## config.mk

```make
export PLATFORM = ihp-sg13g2
export DESIGN_NAME = cute_key_sequencer
export DESIGN_NICKNAME = d
export VERILOG_FILES = /design/src/rtl/cute_lock_pkg.sv /design/src/rtl/keyseq_shift_loader.sv /design/src/rtl/cute_key_sequencer.sv
export SDC_FILE = /design/constraint.sdc
export NUM_CORES = 1
export LEC_CHECK = 0
export ABC_AREA = 1
export BUFFER_PORTS_ARGS = -buffer_cell sg13g2_buf_2
export CAP_MARGIN = 10
export CORE_ASPECT_RATIO = 1.25
export CORE_MARGIN = 35
export CORE_UTILIZATION = 30
export DETAILED_ROUTE_END_ITERATION = 10
export PLACE_DENSITY_LB_ADDON = 0.08
export SLEW_MARGIN = 30
export SYNTH_ARGS = -nofsm -noshare
export SYNTH_HDL_FRONTEND = slang
export SYNTH_SLANG_ARGS = --single-unit
```

## constraint.sdc

```tcl
create_clock -name clk -period 2.5 [get_ports clk]
set_input_delay 0.375 -clock clk [delete_from_list [all_inputs] [get_ports clk]]
set_output_delay 0.375 -clock clk [all_outputs]
set_load 0.005 [all_outputs]
```

## src/rtl/cute_lock_pkg.sv

```systemverilog
// rtl/cute_lock_pkg.sv - shared state type, default sizes and helpers for the Cute-Lock key sequencer
//
// Contents:
//   keyseq_state_e    sequencer FSM states {IDLE, LOAD, READY, RUN}
//   KEYSEQ_KEY_W      default key / keyinput bus width
//   KEYSEQ_NUM_KEYS   default keys per period
//   KEYSEQ_WIN_LEN    default clock cycles per key window
//   idx_width()       index width that never collapses to zero bits
package cute_lock_pkg;

    typedef enum logic [1:0] {
        ST_IDLE  = 2'd0,
        ST_LOAD  = 2'd1,
        ST_READY = 2'd2,
        ST_RUN   = 2'd3
    } keyseq_state_e;

    localparam int unsigned KEYSEQ_KEY_W    = 7;
    localparam int unsigned KEYSEQ_NUM_KEYS = 2;
    localparam int unsigned KEYSEQ_WIN_LEN  = 4;

    // $clog2 yields 0 for n<=1, which would produce zero-width vectors.
    function automatic int unsigned idx_width(input int unsigned n);
        return (n > 1) ? $clog2(n) : 1;
    endfunction

endpackage

```

## src/rtl/keyseq_shift_loader.sv

```systemverilog
// rtl/keyseq_shift_loader.sv - serial key store: shift register, bit counter and done flag
//
// Ports:
//   clk         in   clock, posedge
//   rst_n       in   asynchronous active-low reset
//   shift_en_i  in   shift sdi_i into the store this edge (ignored once full)
//   sdi_i       in   serial data; first bit shifted ends up in the store MSB
//   clear_i     in   synchronous clear of store, counter and done flag (wins over shift)
//   store_o     out  TOTAL_W-bit key store, key0 in the top KEY_W bits
//   at_last_o   out  counter is waiting for the final bit
//   done_o      out  all TOTAL_W bits have been loaded
module keyseq_shift_loader
    import cute_lock_pkg::*;
#(
    parameter int unsigned TOTAL_W = KEYSEQ_KEY_W * KEYSEQ_NUM_KEYS
) (
    input  logic               clk,
    input  logic               rst_n,
    input  logic               shift_en_i,
    input  logic               sdi_i,
    input  logic               clear_i,
    output logic [TOTAL_W-1:0] store_o,
    output logic               at_last_o,
    output logic               done_o
);

    localparam int unsigned CNT_W = idx_width(TOTAL_W + 1);
    localparam logic [CNT_W-1:0] LAST_CNT = CNT_W'(TOTAL_W - 1);

    logic [TOTAL_W-1:0] store_q, store_d;
    logic [CNT_W-1:0]   bit_cnt_q, bit_cnt_d;
    logic               done_q, done_d;

    assign store_o   = store_q;
    assign done_o    = done_q;
    assign at_last_o = !done_q && (bit_cnt_q == LAST_CNT);

    always_comb begin
        store_d   = store_q;
        bit_cnt_d = bit_cnt_q;
        done_d    = done_q;
        if (clear_i) begin
            store_d   = '0;
            bit_cnt_d = '0;
            done_d    = 1'b0;
        end else if (shift_en_i && !done_q) begin
            // Shift toward the MSB so the first bit received lands in key0[MSB].
            store_d   = (store_q << 1) | TOTAL_W'(sdi_i);
            bit_cnt_d = bit_cnt_q + CNT_W'(1);
            if (bit_cnt_q == LAST_CNT) begin
                done_d = 1'b1;
            end
        end
    end

    always_ff @(posedge clk or negedge rst_n) begin
        if (!rst_n) begin
            store_q   <= '0;
            bit_cnt_q <= '0;
            done_q    <= 1'b0;
        end else begin
            store_q   <= store_d;
            bit_cnt_q <= bit_cnt_d;
            done_q    <= done_d;
        end
    end

endmodule

```

## src/rtl/cute_key_sequencer.sv

```systemverilog
// rtl/cute_key_sequencer.sv - key-side sequencer driving a Cute-Lock time-varying locked FSM
//
// Build option: KEYSEQ_ZEROIZE_EN - when defined, dropping arm in RUN wipes the key store and
// returns to IDLE (keys must be reloaded); otherwise keys are kept and the FSM returns to READY.
//
// Ports:
//   clk        in   single clock; the locked FSM samples key_out on negedge
//   rst_n      in   asynchronous active-low reset
//   load_en    in   serial load strobe (level, sampled on posedge)
//   load_sdi   in   serial key data, key0 MSB first
//   load_done  out  all NUM_KEYS*KEY_W bits loaded
//   arm        in   run the key sequence while high
//   armed      out  sequencer is in RUN
//   tgt_rst    out  active-high reset to the locked FSM
//   key_out    out  keyinput bus to the locked FSM
//   slot_idx   out  index of the key currently driven
module cute_key_sequencer
    import cute_lock_pkg::*;
#(
    parameter int unsigned KEY_W    = KEYSEQ_KEY_W,
    parameter int unsigned NUM_KEYS = KEYSEQ_NUM_KEYS,
    parameter int unsigned WIN_LEN  = KEYSEQ_WIN_LEN
) (
    input  logic                              clk,
    input  logic                              rst_n,
    input  logic                              load_en,
    input  logic                              load_sdi,
    output logic                              load_done,
    input  logic                              arm,
    output logic                              armed,
    output logic                              tgt_rst,
    output logic [KEY_W-1:0]                  key_out,
    output logic [idx_width(NUM_KEYS)-1:0]    slot_idx
);

    localparam int unsigned TOTAL_W = NUM_KEYS * KEY_W;
    localparam int unsigned PERIOD  = NUM_KEYS * WIN_LEN;
    localparam int unsigned CNT_W   = idx_width(PERIOD);
    localparam int unsigned SLOT_W  = idx_width(NUM_KEYS);

    keyseq_state_e state_q, state_d;

    logic               tgt_rst_q, tgt_rst_d;
    logic               armed_q, armed_d;
    logic [KEY_W-1:0]   key_out_q, key_out_d;
    logic [SLOT_W-1:0]  slot_q, slot_d;
    logic [CNT_W-1:0]   cnt_q;

    logic               ld_shift;
    logic               ld_clear;
    logic [TOTAL_W-1:0] ld_store;
    logic               ld_at_last;
    logic               ld_done;

    logic [SLOT_W-1:0]  cur_slot;
    logic [KEY_W-1:0]   key_sel;
    logic [KEY_W-1:0]   key0;

    keyseq_shift_loader #(
        .TOTAL_W (TOTAL_W)
    ) u_loader (
        .clk        (clk),
        .rst_n      (rst_n),
        .shift_en_i (ld_shift),
        .sdi_i      (load_sdi),
        .clear_i    (ld_clear),
        .store_o    (ld_store),
        .at_last_o  (ld_at_last),
        .done_o     (ld_done)
    );

    // Window counter mirrors the locked FSM's own counter: both start at 0 when tgt_rst
    // is released and advance on the negedge, so cnt_q always names the window that the
    // next negedge will consume.
    always_ff @(negedge clk or negedge rst_n) begin
        if (!rst_n) begin
            cnt_q <= '0;
        end else if (state_q == ST_RUN) begin
            cnt_q <= (cnt_q == CNT_W'(PERIOD - 1)) ? '0 : cnt_q + CNT_W'(1);
        end else begin
            cnt_q <= '0;
        end
    end

    assign cur_slot = SLOT_W'(32'(cnt_q) / WIN_LEN);
    assign key0     = ld_store[TOTAL_W-1 -: KEY_W];

    always_comb begin
        key_sel = '0;
        for (int i = 0; i < NUM_KEYS; i++) begin
            if (cur_slot == SLOT_W'(i)) begin
                key_sel = ld_store[TOTAL_W - 1 - i * KEY_W -: KEY_W];
            end
        end
    end

    always_comb begin
        state_d   = state_q;
        tgt_rst_d = tgt_rst_q;
        armed_d   = armed_q;
        key_out_d = key_out_q;
        slot_d    = slot_q;
        ld_shift  = 1'b0;
        ld_clear  = 1'b0;
        unique case (state_q)
            ST_IDLE: begin
                if (load_en) begin
                    ld_shift = 1'b1;
                    state_d  = ld_at_last ? ST_READY : ST_LOAD;
                end
            end
            ST_LOAD: begin
                if (load_en) begin
                    ld_shift = 1'b1;
                    if (ld_at_last) begin
                        state_d = ST_READY;
                    end
                end else begin
                    // A broken stream leaves a partial key set; discard it entirely.
                    ld_clear = 1'b1;
                    state_d  = ST_IDLE;
                end
            end
            ST_READY: begin
                // load_en is deliberately ignored here, so arm always wins a tie.
                if (arm) begin
                    state_d   = ST_RUN;
                    tgt_rst_d = 1'b0;
                    armed_d   = 1'b1;
                    key_out_d = key0;
                    slot_d    = '0;
                end
            end
            ST_RUN: begin
                if (!arm) begin
                    tgt_rst_d = 1'b1;
                    armed_d   = 1'b0;
                    key_out_d = '0;
                    slot_d    = '0;
`ifdef KEYSEQ_ZEROIZE_EN
                    ld_clear  = 1'b1;
                    state_d   = ST_IDLE;
`else
                    state_d   = ST_READY;
`endif
                end else begin
                    // Updated on posedge so the key settles half a cycle before the
                    // negedge that consumes cnt_q.
                    key_out_d = key_sel;
                    slot_d    = cur_slot;
                end
            end
            default: begin
                state_d = ST_IDLE;
            end
        endcase
    end

    always_ff @(posedge clk or negedge rst_n) begin
        if (!rst_n) begin
            state_q   <= ST_IDLE;
            tgt_rst_q <= 1'b1;
            armed_q   <= 1'b0;
            key_out_q <= '0;
            slot_q    <= '0;
        end else begin
            state_q   <= state_d;
            tgt_rst_q <= tgt_rst_d;
            armed_q   <= armed_d;
            key_out_q <= key_out_d;
            slot_q    <= slot_d;
        end
    end

    assign load_done = ld_done;
    assign armed     = armed_q;
    assign tgt_rst   = tgt_rst_q;
    assign key_out   = key_out_q;
    assign slot_idx  = slot_q;

endmodule

```

==> results of run 1 <==
logic make-up (layout without fill, tap and decap cells):
kind of cell | Yosys count | after routing | synth area share
AOI/OAI and AO/OA | 41 | 41 | 0.129
and+or+nand+nor | 77 | 77 | 0.223
xor gates and xnor gates | 1 | 1 | 0.00488
DFF | 34 | 34 | 0.560
buffers and inverters | 35 | 75 | 0.0824
report_power, final:
group	total [mW]	internal [mW]	switching, mW
Clock	0.284	0.143	0.141
Combinational	0.416	0.163	0.253
Sequential	1.08	0.994	0.0890
Total	1.78	1.30	0.483
area by class of cell:
type | instances | share of cell area
clock buffers | 9 | 0.0395
clock inverters | 9 | 0.0148
inverters | 29 | 0.0510
multi-input cells | 119 | 0.321
flip-flops and latches | 34 | 0.504
repair buffers | 28 | 0.0697
layer usage:
metal	vias to the layer above	wire length, um	part of all wire
Metal3	13	2260	0.43
Metal5	-	0	0
Metal4	0	55	0.011
Metal1	714	-	-
Metal2	590	2920	0.56
sequential cells by signal, indices dropped and copies added (netlist names):
name,count
tgt_rst,1
u_loader.done_o,1
u_loader.bit_cnt_q,4
key_out,7
armed,1
u_loader.store_o,14
state_q,2
slot_idx,1
cnt_q,3
critical path, delay by kind of cell (launching register included):
kind          cells  cell delay, ns
buf+inv           1            0.17
simple gates      2            0.24
flops             1            0.29
cell usage in the layout, fill, tap and decap left out:
cell type / instances
inv_1: 34
dfrbpq_1: 34
o21ai_1: 26
nand2_1: 24
nor2_1: 19
buf_2: 15
buf_1: 13
nand2_2: 10
nand3_1: 9
buf_4: 9
a21oi_1: 8
a22oi_1: 7
nor3_1: 6
nor2b_1: 4
inv_2: 3
nor3_2: 3
nor2_2: 2
xnor2_1: 1
inv_4: 1
worst min path at each step:
stage,endpoint,slack (ns),cells past startpoint
after global placement,cnt_q[0],0.26,1
after CTS,cnt_q[0],0.28,1
final,cnt_q[0],0.28,1
after floorplan,cnt_q[0],0.25,1
after global routing,cnt_q[0],0.29,1
after detailed placement,cnt_q[0],0.27,1
==> results.toml, run 1 <==
[status]
outcome = "completed"

[synth]
synthFlopType = "dfrbpq_1"
synth_area_leader_cell = "dfrbpq_1"
syn_area_per_cell_um2 = 15.8
yosysTopAreaCellShare = 0.560
synth_cell_types = 19
syn_inst = 188
syn-num-nets = 193
ys_top_cells_by_area = "dfrbpq_1 (56%), o21ai_1 (7.9%), nand2_1 (5.9%), inv_1 (4.8%), nor2_1 (4.6%)"
netlist_area_um2 = 2970
yosysSeqAreaShare = 0.560
ys_warn_count = 1
ys_ff_latch = 34
yosysMostFrequentCell = "dfrbpq_1"
synth_common_cells = "dfrbpq_1 (34), inv_1 (26), o21ai_1 (26), nand2_1 (24), nor2_1 (19)"

[floorplanning]
start_util = 0.316
rows = 28
fp.dieH_um = 181
coreArea_um2 = 9400
tap_cells = 0
die_area_um2 = 28800
ios = 16
die_w_um = 159

[power_and_ir_drop]
power_density_nw_per_um2 = 539
ir_worst_vdd_uv = 2630
p_leak_nw = 387
power_mw = 1.78

[cts]
cts_resized = 0
ctsHoldBuffers = 0
clkTransAtPathRegs_ns = 0.04
h-tree-depth = 3
cts_buffers = 9
postCtsSetupRepairBufs = 0
cts_tree = "built"
cts_buffer_depth = 2
clock_latency_ns = 0.23
clock-sinks = 34
clockRootBuffer = "buf_4"

[global_route]
grt_max_degree = 9
grt_pass1_wl_um = 8560
track_usage = 0.0265
use_metal3 = 0.0416
antenna_found_initial = 0
top_usage_layer = "Metal2"
grtUsagemetal4 = 0
grt_pass1_vias = 1368
grt_util_metal2 = 0.0669
grt-ovfl-total = 0

[setup_path]
start_kind = "register"
reg2reg_depth = 3
crit_start = "state_q[1]"
path_max_fanout = 8
rr_endpoint = "cnt_q[0]"
crit_required_ns = 1.35
crit_type = "register to register"
crit-reg2reg-launch = "state_q[1]"
arrival_ns = 0.92
cp_slowest_stage_delay_ns = 0.29
crit_path_top_delay_cell = "dfrbpq_1"
reg2reg_setup_slack_ns = 0.43
critPathCaptureType = "register"
critical_path.endpoint = "cnt_q[0]"
crit_chain = "nand2_1 -> buf_1 -> nor2_1"

[finish]
fillers = 645
post_route_cells_drive_above_1_share = 0.189
final_cell_count_no_fill = 228
final_nets = 229
n_antenna_cell = 0
multiInputGateArea_um2 = 1060
areaGrowthSynthToFinish_pct = 11.2
ff_latch_area_um2 = 1670
final_cell_area_um2 = 3310
postLayoutCoreUtil = 0.352

[placement]
numPlacedInstances = 211
dpl_cell_area_um2 = 3130
place_worst_setup_slack_ns = 0.445
numPortBuffers = 15
gp_congestion = 0.476
dp_hpwl_um = 4170

[routing]
routedWlPerCell_um = 23.0
vias_per_cell = 5.78
wl_um = 5240
vias = 1317
drtIter0Drc = 74
ant_nets = 0
drtPass1Iterations = 4
drc = 0

[hold_path]
holdCritPathClass = "register to register"
hold_start = "cnt_q[0]"

[sta]
tightestPinTransition_ns = 0.236
drv_fanout = 0
final_max_slew_viol_count = 0
rsz0062_at_grt = "false"
hold_viol_final = 0
finalSetupTns_ns = 0
setup_slack_ns = 0.430
timing.slew.headroom = 0.906
whs_ns = 0.277
setup_viol = 0
skew_ns = 0.0107

[run]
drv_cap = 0
(Power assumes the default switching activity.)
==> run 2: changes to the inputs <==
Clock period 2.5 ns to 1.88 ns, I/O delays scaled along.
==> run 2 against run 1 <==
Compared with the run above:
- combinational power is 38% higher
- first-iteration DRC count fell by 38%
- global-route usage decreased by 0.060 points
- critical endpoint is now key_out[1]
- largest power group unchanged
==> results.toml, run 2 (synthesized netlist as in run 1, its figures left out) <==
[status]
outcome = "completed"

[setup_path]
crit_chain = "buf_1 -> nand2_1 -> o21ai_1 -> a22oi_1 -> a21oi_1"
crit_path_top_delay_cell = "dfrbpq_1"
critPathTopFamily = "compound AO/OA/AOI/OAI gates"
path_buf_inv = 1
arrival_ns = 1.81
reg2reg_setup_slack_ns = 0.17
crit_required_ns = 1.98
path_max_fanout = 6
cp_slowest_stage_delay_ns = 0.20
start_kind = "register"
crit_type = "register to register"
critPathCaptureType = "register"

[finish]
areaGrowthSynthToFinish_pct = 11.2
n_antenna_cell = 0
fillers = 651
postLayoutCoreUtil = 0.352
post_route_cells_drive_above_1_share = 0.189
final_cell_count_no_fill = 228
final_nets = 228
final_cell_mix = "inv_1 (34), dfrbpq_1 (34), o21ai_1 (26), nand2_1 (24), nor2_1 (19)"
largest_reg_flops = 14

[cts]
clockRootBuffer = "buf_4"
ctsHoldBuffers = 0
postCtsSetupRepairBufs = 0
clock-sinks = 34
clkTransAtPathRegs_ns = 0.05
clock_latency_ns = 0.23
cts_tree = "built"
h-tree-depth = 3
cts_buffer_depth = 2
cts_buffers = 9
cts_resized = 0

[routing]
wl_metal2_um = 2810
wl_um = 5220
wl_metal3_um = 2360
drtIter0Drc = 46
vias = 1320
routedWlPerCell_um = 22.9
ant_nets = 0
vias_per_cell = 5.79
wl_metal4_um = 41
drc = 0
drtPass1Iterations = 4

[placement]
numPlacedInstances = 210
numPortBuffers = 15
gp_congestion = 0.478
dp_hpwl_um = 3960

[hold_path]
holdCritPathClass = "primary input to register"

[sta]
final_max_slew_viol_count = 0
hold_viol_final = 0
rsz0062_at_grt = "false"
skew_ns = 0.0108
setup_viol = 0
drv_fanout = 0
finalSetupTns_ns = 0
tightestPinTransition_ns = 0.335
timing.slew.headroom = 0.866

[global_route]
grt_max_degree = 9
grt_pass1_vias = 1363
grt_pass1_wl_um = 8360
antenna_found_initial = 0
track_usage = 0.0259
grt-ovfl-total = 0

[floorplanning]
ios = 16
start_util = 0.316
fp.dieH_um = 181
die_area_um2 = 28800
coreArea_um2 = 9400
tap_cells = 0
die_w_um = 159
rows = 28

[power_and_ir_drop]
power_density_nw_per_um2 = 723
ir_worst_vdd_uv = 5420
p_leak_nw = 386

[run]
drv_cap = 0
## run 2: cell counts in the layout (fill, tap and decap cells not counted)
No cell type changed its count.
## run 2: area by class of cell
class,count,area [um2],share of cell area
clock buffer,10,138,0.0417
clock inverter,9,49.0,0.0148
inverter,29,169,0.0510
multi-input combinational,119,1060,0.321
sequential,34,1670,0.504
timing repair buffer,27,223,0.0675
## run 2: final timing paths
check,end,cells after the start,from
min,u_loader.store_o[0],3,load_sdi
min reg2reg,cnt_q[0],1,cnt_q[0]
max,key_out[1],5,cnt_q[2]
max reg2reg,key_out[1],5,cnt_q[2]
min in group asynchronous,u_loader.bit_cnt_q[2],1,rst_n
max in group asynchronous,cnt_q[1],1,rst_n
## run 2: routing by layer
layer | vias to the layer above | share of wire | track usage
Metal1 | 709 | - | -
Metal2 | 598 | 0.54 | 0.0633
Metal3 | 13 | 0.45 | 0.0423
Metal4 | 0 | 0.0079 | 0
Metal5 | - | 0 | 0
## run 2: worst min-delay path, stage by stage
cell and delay [ns]:
buf_2 0.06, nand2_1 0.04, o21ai_1 0.04
## run 2: power breakdown
part | internal, mW | total (mW) | switching (mW)
logic | 0.218 | 0.573 | 0.356
clock network | 0.196 | 0.389 | 0.193
registers | 1.32 | 1.43 | 0.108
## run 2: per-stage QoR
stage               instance area (um2)  setup slack, ns  total power [mW]  hold slack (ns)
floorplan                          2970            0.197              1.85            0.246
global placement                   3130            0.190              2.03            0.257
detailed placement                 3130            0.166              2.04            0.266
CTS                                3310            0.157              2.42            0.203
global route                       3310            0.106              2.55            0.195
finish                             3310            0.172              2.39            0.211
==> run 3: changes to the inputs <==
Settings changed: GPL_TIMING_DRIVEN set to 0.
==> run 3 against run 2 <==
Compared with the run above:
- highest routed layer unchanged
- setup slack got worse by 0.087 ns
- flip-flop and latch count did not move
- core utilization rose by 0.68 points
- critical path depth rose by 1
- critical path type unchanged
- via count rose by 0.91%
==> results.toml, run 3 (synthesized netlist as in run 1, its figures left out) <==
[routing]
drc = 0
vias_per_cell = 5.77
vias = 1332
routedWlPerCell_um = 23.2
drtPass1Iterations = 4
wl_metal3_um = 2290
drtIter0Drc = 55
wl_metal2_um = 3030
wl_metal4_um = 30
wl_um = 5350
ant_nets = 0

[finish]
largest_reg_flops = 14
final_nets = 232
areaGrowthSynthToFinish_pct = 13.4
n_antenna_cell = 0
post_route_cells_drive_above_1_share = 0.216
final_cell_area_um2 = 3370
final_cell_mix = "inv_1 (34), dfrbpq_1 (32), o21ai_1 (26), nand2_1 (24), nor2_1 (19)"
fillers = 651
final_common_cell = "inv_1"

[setup_path]
crit_type = "register to register"
critPathCaptureType = "register"
path_max_fanout = 8
arrival_ns = 1.90
reg2reg_setup_slack_ns = 0.08
crit_required_ns = 1.98
rr_endpoint = "key_out[1]"
crit_chain = "buf_1 -> buf_2 -> nand2_1 -> o21ai_1 -> a22oi_1 -> a21oi_1"
crit_path_top_delay_cell = "dfrbpq_2"
cp_slowest_stage_delay_ns = 0.23
reg2reg_depth = 6
crit-reg2reg-launch = "cnt_q[2]"
start_kind = "register"

[global_route]
track_usage = 0.0261
grt_pass1_wl_um = 8590
antenna_found_initial = 0
grt_max_degree = 9
grt-ovfl-total = 0
grt_pass1_vias = 1417

[power_and_ir_drop]
power_frac_comb = 0.252
p_leak_nw = 381
p_switching_mw = 0.658
power_frac_clock = 0.155
seq_power_share = 0.593
power_density_nw_per_um2 = 723
swShare = 0.270
ir_worst_vdd_uv = 4520
intPower_mw = 1.78

[sta]
setup_viol = 0
timing.slew.headroom = 0.898
hold_viol_final = 0
final_max_slew_viol_count = 0
whs_ns = 0.225
tightestPinTransition_ns = 0.255
skew_ns = 0.0101
rsz0062_at_grt = "false"
drv_fanout = 0

[hold_path]
holdCritPathClass = "primary input to register"
hold_path_depth = 3
hold_start = "load_sdi"
min_to = "u_loader.store_o[0]"

[floorplanning]
rows = 28
die_w_um = 159
start_util = 0.316
ios = 16
coreArea_um2 = 9400
fp.dieH_um = 181
tap_cells = 0
die_area_um2 = 28800

[cts]
ctsHoldBuffers = 0
clock_latency_ns = 0.23
cts_tree = "built"
clock-sinks = 34
clkTransAtPathRegs_ns = 0.04
cts_buffer_depth = 2
clockRootBuffer = "buf_4"
cts_buffers = 9
h-tree-depth = 3

[run]
drv_cap = 0

[placement]
dpl_cell_area_um2 = 3190
numPortBuffers = 15
gp_congestion = 0.475
dp_hpwl_um = 4150

[status]
outcome = "completed"
-- run 3: per-stage QoR --
step | cells | util | setup TNS, ns | worst slack (ns) | power (mW)
finish | 231 | 0.359 | 0 | 0.0848 | 2.44
global route | 231 | 0.359 | 0 | 0.00849 | 2.60
CTS | 231 | 0.358 | 0 | 0.0263 | 2.47
detailed placement | 214 | 0.339 | -0.139 | -0.0337 | 2.09
global placement | 203 | 0.331 | -0.00683 | -0.00262 | 2.05
floorplan | 188 | - | 0 | 0.197 | 1.85
-- run 3: power groups by stage --
stage	registers [mW]	logic, mW	clock network (mW)
after detailed placement	1.46	0.624	0.00865
after global placement	1.45	0.599	0.00865
after floorplan	1.43	0.415	0.00865
final	1.44	0.615	0.377
after global routing	1.47	0.711	0.418
after CTS	1.45	0.629	0.389
-- run 3: how the worst max path moves through the flow --
stage                     startpoint    endpoint  slack, ns  cells after the start
final                       cnt_q[2]  key_out[1]       0.08                      6
after global routing        cnt_q[2]  key_out[1]      0.008                      6
after CTS                   cnt_q[2]  key_out[1]       0.03                      6
after detailed placement    cnt_q[2]  key_out[1]      -0.03                      6
after global placement         rst_n    cnt_q[2]     -0.003                      1
after floorplan             cnt_q[2]  key_out[1]       0.20                      5
-- run 3: what timing repair did --
item,4_1_cts,5_1_grt
setup buffers,0,0
resized for setup,2,2
endpoints found under the setup margin,8,7
-- run 3: area by class of cell --
cell class,instances,area (um2),area share
inverter,29,169,0.0501
multi-input combinational,119,1060,0.315
buffer,5,70.8,0.0210
clock buffer,9,131,0.0388
clock inverter,9,49.0,0.0145
timing repair buffer,26,220,0.0651
sequential,34,1670,0.495
-- run 3: layer usage --
metal / part of all wire / global-route usage
Metal4: 0.0056 / 0
Metal5: 0 / 0
Metal3: 0.43 / 0.0403
Metal2: 0.57 / 0.0669
-- run 3: critical path, delay by kind of cell (launching register included) --
family	cells	cell delay [ns]
DFF	1	0.23
AOI/OAI and AO/OA	3	0.19
and+or+nand+nor	1	0.07
buffers and inverters	2	0.25
